File: config.mk
export PLATFORM = asap7
export DESIGN_NAME = memoria_dados_flat
export DESIGN_NICKNAME = d
export VERILOG_FILES = /design/src/rtl/memoria_pkg.sv /design/src/rtl/memoria_dados_if.sv /design/src/rtl/memoria_dados.sv /design/src/flat_wrapper.sv
export SDC_FILE = /design/constraint.sdc
export NUM_CORES = 2
export LEC_CHECK = 0
export BUFFER_PORTS_ARGS = -buffer_cell BUFx4_ASAP7_75t_R
export CORE_MARGIN = 3
export CORE_UTILIZATION = 40
export CORNER = BC
export CTS_CLUSTER_DIAMETER = 50
export DETAILED_ROUTE_END_ITERATION = 6
export PLACE_DENSITY = 0.59
export SYNTH_ARGS = -nofsm -noshare
export SYNTH_HDL_FRONTEND = slang
export SYNTH_SLANG_ARGS = --single-unit
export TNS_END_PERCENT = 5
File: constraint.sdc
# times in ps, capacitances in fF
create_clock -name clk -period 4340 [get_ports clk]
set_input_delay 217 -clock clk [delete_from_list [all_inputs] [get_ports clk]]
set_output_delay 217 -clock clk [all_outputs]
set_load 2 [all_outputs]
File: src/rtl/memoria_pkg.sv
// Shared memory geometry for the Redux-V datapath: word/address widths and derived types.
package memoria_pkg;

  localparam int unsigned DATA_W = 8;
  localparam int unsigned ADDR_W = 8;
  localparam int unsigned DEPTH  = 2 ** ADDR_W;

  typedef logic [DATA_W-1:0] data_t;
  typedef logic [ADDR_W-1:0] addr_t;

endpackage

File: src/rtl/memoria_dados_if.sv
// Single-port data-memory bus: write strobe, address, write data and combinational read data.
interface memoria_dados_if;
  import memoria_pkg::*;

  logic  writeEnable;
  addr_t endereco;
  data_t dadoEntrada;
  data_t dadoSaida;

  modport master (
    output writeEnable,
    output endereco,
    output dadoEntrada,
    input  dadoSaida
  );

  modport slave (
    input  writeEnable,
    input  endereco,
    input  dadoEntrada,
    output dadoSaida
  );

endinterface

File: src/rtl/memoria_dados.sv
// Redux-V data memory: DEPTH x DATA_W RAM, synchronous write, asynchronous read,
// whole array cleared by an asynchronous active-high reset.
module memoria_dados
  import memoria_pkg::*;
(
  input  logic            clk,
  input  logic            rst,
  memoria_dados_if.slave  bus
);

  data_t mem_q [DEPTH];

  // Reset dominates any write on the same edge; an X strobe falls into the no-write branch.
  always_ff @(posedge clk or posedge rst) begin
    if (rst) begin
      for (int unsigned i = 0; i < DEPTH; i++) begin
        mem_q[addr_t'(i)] <= '0;
      end
    end else if (bus.writeEnable) begin
      mem_q[bus.endereco] <= bus.dadoEntrada;
    end
  end

  assign bus.dadoSaida = mem_q[bus.endereco];

endmodule

File: src/flat_wrapper.sv
// flat-port wrapper written by rule: the top's interface ports become plain ports
module memoria_dados_flat import memoria_pkg::*;
  (clk, rst, bus_writeEnable, bus_endereco, bus_dadoEntrada, bus_dadoSaida);
  memoria_dados_if bus_i ();
  input  logic clk;
  input  logic rst;
  input wire logic [$bits(bus_i.writeEnable)-1:0] bus_writeEnable;
  input wire logic [$bits(bus_i.endereco)-1:0] bus_endereco;
  input wire logic [$bits(bus_i.dadoEntrada)-1:0] bus_dadoEntrada;
  output wire logic [$bits(bus_i.dadoSaida)-1:0] bus_dadoSaida;
  assign bus_i.writeEnable = bus_writeEnable;
  assign bus_i.endereco = bus_endereco;
  assign bus_i.dadoEntrada = bus_dadoEntrada;
  assign bus_dadoSaida = bus_i.dadoSaida;
  memoria_dados u_core (.clk(clk), .rst(rst), .bus(bus_i));
endmodule
# Word level (Yosys, flattened, before mapping)
# Cells that the tools add are included.
# totals
ff_bits,2048
input_bits,19
out_inout_bits,8
wordCells,266
# classes
order_cmp,2
mux,6
n_bitwise,1
n_reduce_logical,1
# ops
cell,n
$bwmux 2048,1
$bmux 8 s8,1
$demux 8 s8,1
$mux 8,3
$ge 9x9->1 const B,1
$lt 9x1->1 const B,1
$not 8->9,1
$logic_and 1x1->1,1

# Longest topological paths before layout
# depth
ltp_word,6
depth_mapped,11
mapped_depth_nobuf,7

# Least setup slack after synthesis
# Ideal clock, no wire load.
# synth_path
path_type,in2out
start,input port bus_endereco[0]
end,output port bus_dadoSaida[4]
arrival_ps,416.0
required_ps,4123.0
setup_slack_ps,3707.0
path_stages,11
n_path_buf,4
cell_sequence,BUFx3 BUFx12f BUFx12f BUFx4f NAND2x1 OA211x2 OA33x2 AO21x1 AND4x1 OA22x2 OA211x2
# synth_between
elab_chain_len,4
# synth_lines
item,line_no,text
from (decl),flat_wrapper.sv:8,input wire logic [$bits(bus_i.endereco)-1:0] bus_endereco;
$not 8->9 (implied by the code),memoria_dados.sv:24,assign bus.dadoSaida = mem_q[bus.endereco];
$bmux 8 s8,memoria_dados.sv:24,
$mux 8 (implied by the code) (2 in series),memoria_dados.sv:24,
to (decl),flat_wrapper.sv:10,output wire logic [$bits(bus_i.dadoSaida)-1:0] bus_dadoSaida;
# Every way passes these cells. The select of a mux whose other input is x is not followed.

# Worst setup path in the final report
# layout_path
start,input port bus_endereco[0]
end,output port bus_dadoSaida[5]
# Same word-level chain as after synthesis.

==> impl_metrics.yaml <==
setup_path:
  reg2reg_slack_ps: 4242
  worstPathArrival_ps: 1079
  crit_fanout: 131
  r2r-start: "u_core.mem_q[273]"
  cp-end-kind: "primary output"
  reg2reg_depth: 2
  cp.required_ps: 4123
  critPathLaunchType: "input port"
  critPathCapture: "bus_dadoSaida[5]"
  cp-startpoint: "bus_endereco[0]"
  r2r-end: "u_core.mem_q[273]"
  path_class: "in2out"
detailed_routing:
  m2_length_mm: 15.4
  drt_wl_total_mm: 40.3
  wl_per_cell_microns: 3.08
  wl_m3_mm: 20.0
  vias_per_cell: 8.33
  dr_total_vias: 109000
  drt_pre_antenna_iters: 6
  drt_iter0_markers: 3531
  wl_m4_mm: 4.29
  drc: 0
  drtAntennaViolNets: 0
  routed.top_layer: "M6"
final_layout:
  largest_register_ffs: 2048
  fill_cells: 18800
  multi_input_comb_area_sq_um: 680
  mostFrequentLayoutCell: "NAND2x1"
  largest-register: "u_core.mem_q"
  mostFrequentLayoutCells: "NAND2x1 (3197), OA21x2 (2048), DFFASRHQNx1 (2048), TIEHIx1 (2048), OA211x2 (1032)"
  fin_nets: 12300
  drive_gt1_share_pct: 30.6
  reg_top3: "u_core.mem_q: 2048 flops"
  fin_util_pct: 42.9
  area_delta_synth_final_pct: 6.62
  seq_area_sq_um: 776
  diodes: 0
status:
  status: "finished with violations"
  violations: "slew limit"
logic_synthesis:
  yosysWarnings: 1
  seq_area_frac_synth_pct: 48.9
  synth_comb_area_leader: "compound AO/OA/AOI/OAI gates"
  synth_seq_cells: 2048
  postSynthAreaPerCell_sq_um: 0.144
  synth_compound_area_share_pct: 23.9
  synth_area_sq_um: 1590
  synthXorXnorAreaFrac_pct: 0
  synthAdderAreaFrac_pct: 0
  synthCells: 11000
  yosys.area_share.simple_pct: 19.0
  synth_cell_types: 23
sta:
  slew_viol_final: 24
  period_needed_ps: 1296
  fmax_mhz: 772
  rsz0062_at_grt: "false"
  timing.final.hold_violations: 0
  worstMarginPinSlew_ps: 330
  tns_ps: 0
  setup_viol: 0
  fin_worst_skew_ps: 0
  min_period_over_period_pct: 29.9
  slew_headroom_pct: -3.00
die:
  start_util_pct: 40.3
  die_area_sq_um: 4760
  num_rows: 232
  core_area_sq_um: 3940
  dieHeight_microns: 69.0
  ios: 27
  die_x_microns: 69.0
placed_design:
  dp_hpwl_mm: 23.4
  portBuffers: 26
  globalplace.congestion: 0.579
power_and_ir_drop:
  leakagePower_nw: 987
  ir_worst_vdd_v: 0.000553
  powerDensity_nw_per_um2: 947
global_route:
  gr-usage-all-layers_pct: 9.70
  grt_pass1_vias: 92900
  grt_max_degree: 157
  overflow: 0
  grt_pass1_wl_mm: 58.9
cts:
  ctsHoldBuffers: 0
  clkTransAtPathRegs_ps: 13
  cts.repair.resized: 0
  post-cts-setup-buffers: 0
  htreeDepth: 3
  cts-root-buf: "BUFx16f"
  cts_buffer_depth: 4
  cts_buffers: 113
  cts_tree: "built"
  insertion_delay_ps: 106
  clkSinkCount: 2048
flow_run:
  maxCapViolCount: 0
min_path:
  worst_hold_path_type: "reg2reg"
## stage by stage
stage	setup slack (ps)	instances	cell area, sq um	hold WS (ps)	power [mW]
2_1_floorplan	146	13100	1680	46.9	1.11
3_3_place_gp	3247	12900	1630	47.8	0.933
3_5_place_dp	3245	12900	1630	47.7	0.934
4_1_cts	3242	13100	1690	48.2	1.60
5_1_grt	3112	13100	1690	48.7	1.64
6_report	3044	13100	1690	48.1	1.60
## power breakdown
group,internal [mW],switching (mW)
combinational,0.0986,0.119
clock,0.413,0.266
sequential,0.674,0.0293
## kinds of logic (layout without fill, tap and decap cells)
| family | after synthesis | count (layout) |
|---|---|---|
| AO/OA/AOI/OAI | 3472 | 3472 |
| AND/OR/NAND/NOR | 3425 | 3425 |
| buffers and inverters | 2097 | 1381 |
| other | 1 | 2048 |
| flip-flops | 2048 | 2048 |
## cells in the mapped netlist, drive strengths merged
| master | n | share of area, % |
|---|---|---|
| AND2 | 7 | 0.053 |
| AND3 | 2 | 0.012 |
| AND4 | 36 | 0.23 |
| AO21 | 128 | 0.71 |
| BUF | 1065 | 5.4 |
| DFFASRHQN | 2048 | 49 |
| INV | 1032 | 2.8 |
| NAND2 | 3211 | 18 |
| NOR2 | 17 | 0.094 |
| OA21 | 2048 | 13 |
| OA211 | 1032 | 7.6 |
| OA22 | 8 | 0.074 |
| OA33 | 256 | 2.4 |
| OR2 | 66 | 0.36 |
| OR3 | 86 | 0.47 |
| TIEHI | 1 | 0.0028 |
## per-layer routing
layer | global-route usage [%] | up-vias
M7 | 0 | -
M6 | 0 | 0
M5 | 1.14 | 2
M4 | 2.09 | 372
M3 | 20.0 | 6855
M2 | 24.0 | 64600
M1 | - | 37000
## how the worst min path moves through the flow
stage | cells after the start | endpoint | from
floorplan | 2 | u_core.mem_q[1000] | u_core.mem_q[1000]
global placement | 2 | u_core.mem_q[1165] | u_core.mem_q[1165]
detailed placement | 2 | u_core.mem_q[845] | u_core.mem_q[845]
CTS | 2 | u_core.mem_q[974] | u_core.mem_q[974]
global route | 2 | u_core.mem_q[1838] | u_core.mem_q[1838]
finish | 2 | u_core.mem_q[974] | u_core.mem_q[974]
## cell type report
cell class	count	share of cell area, %
sequential	2048	45.9
tie	2048	5.30
multi-input combinational	6897	40.2
clock inverter	33	0.234
timing repair buffer	143	0.976
tap	698	1.20
clock buffer	173	3.51
inverter	1032	2.67
## worst max-delay path, cell delays in order
cell     delay [ps]
BUFx12           19
BUFx16f          50
BUFx3            84
BUFx6f           42
BUFx3            63
BUFx6f           38
BUFx6f           55
OA211x2          59
OA33x2           31
AO21x1           19
AND4x1           14
OA22x2           22
OA211x2          34
BUFx4            23
(Power assumes the default switching activity.)
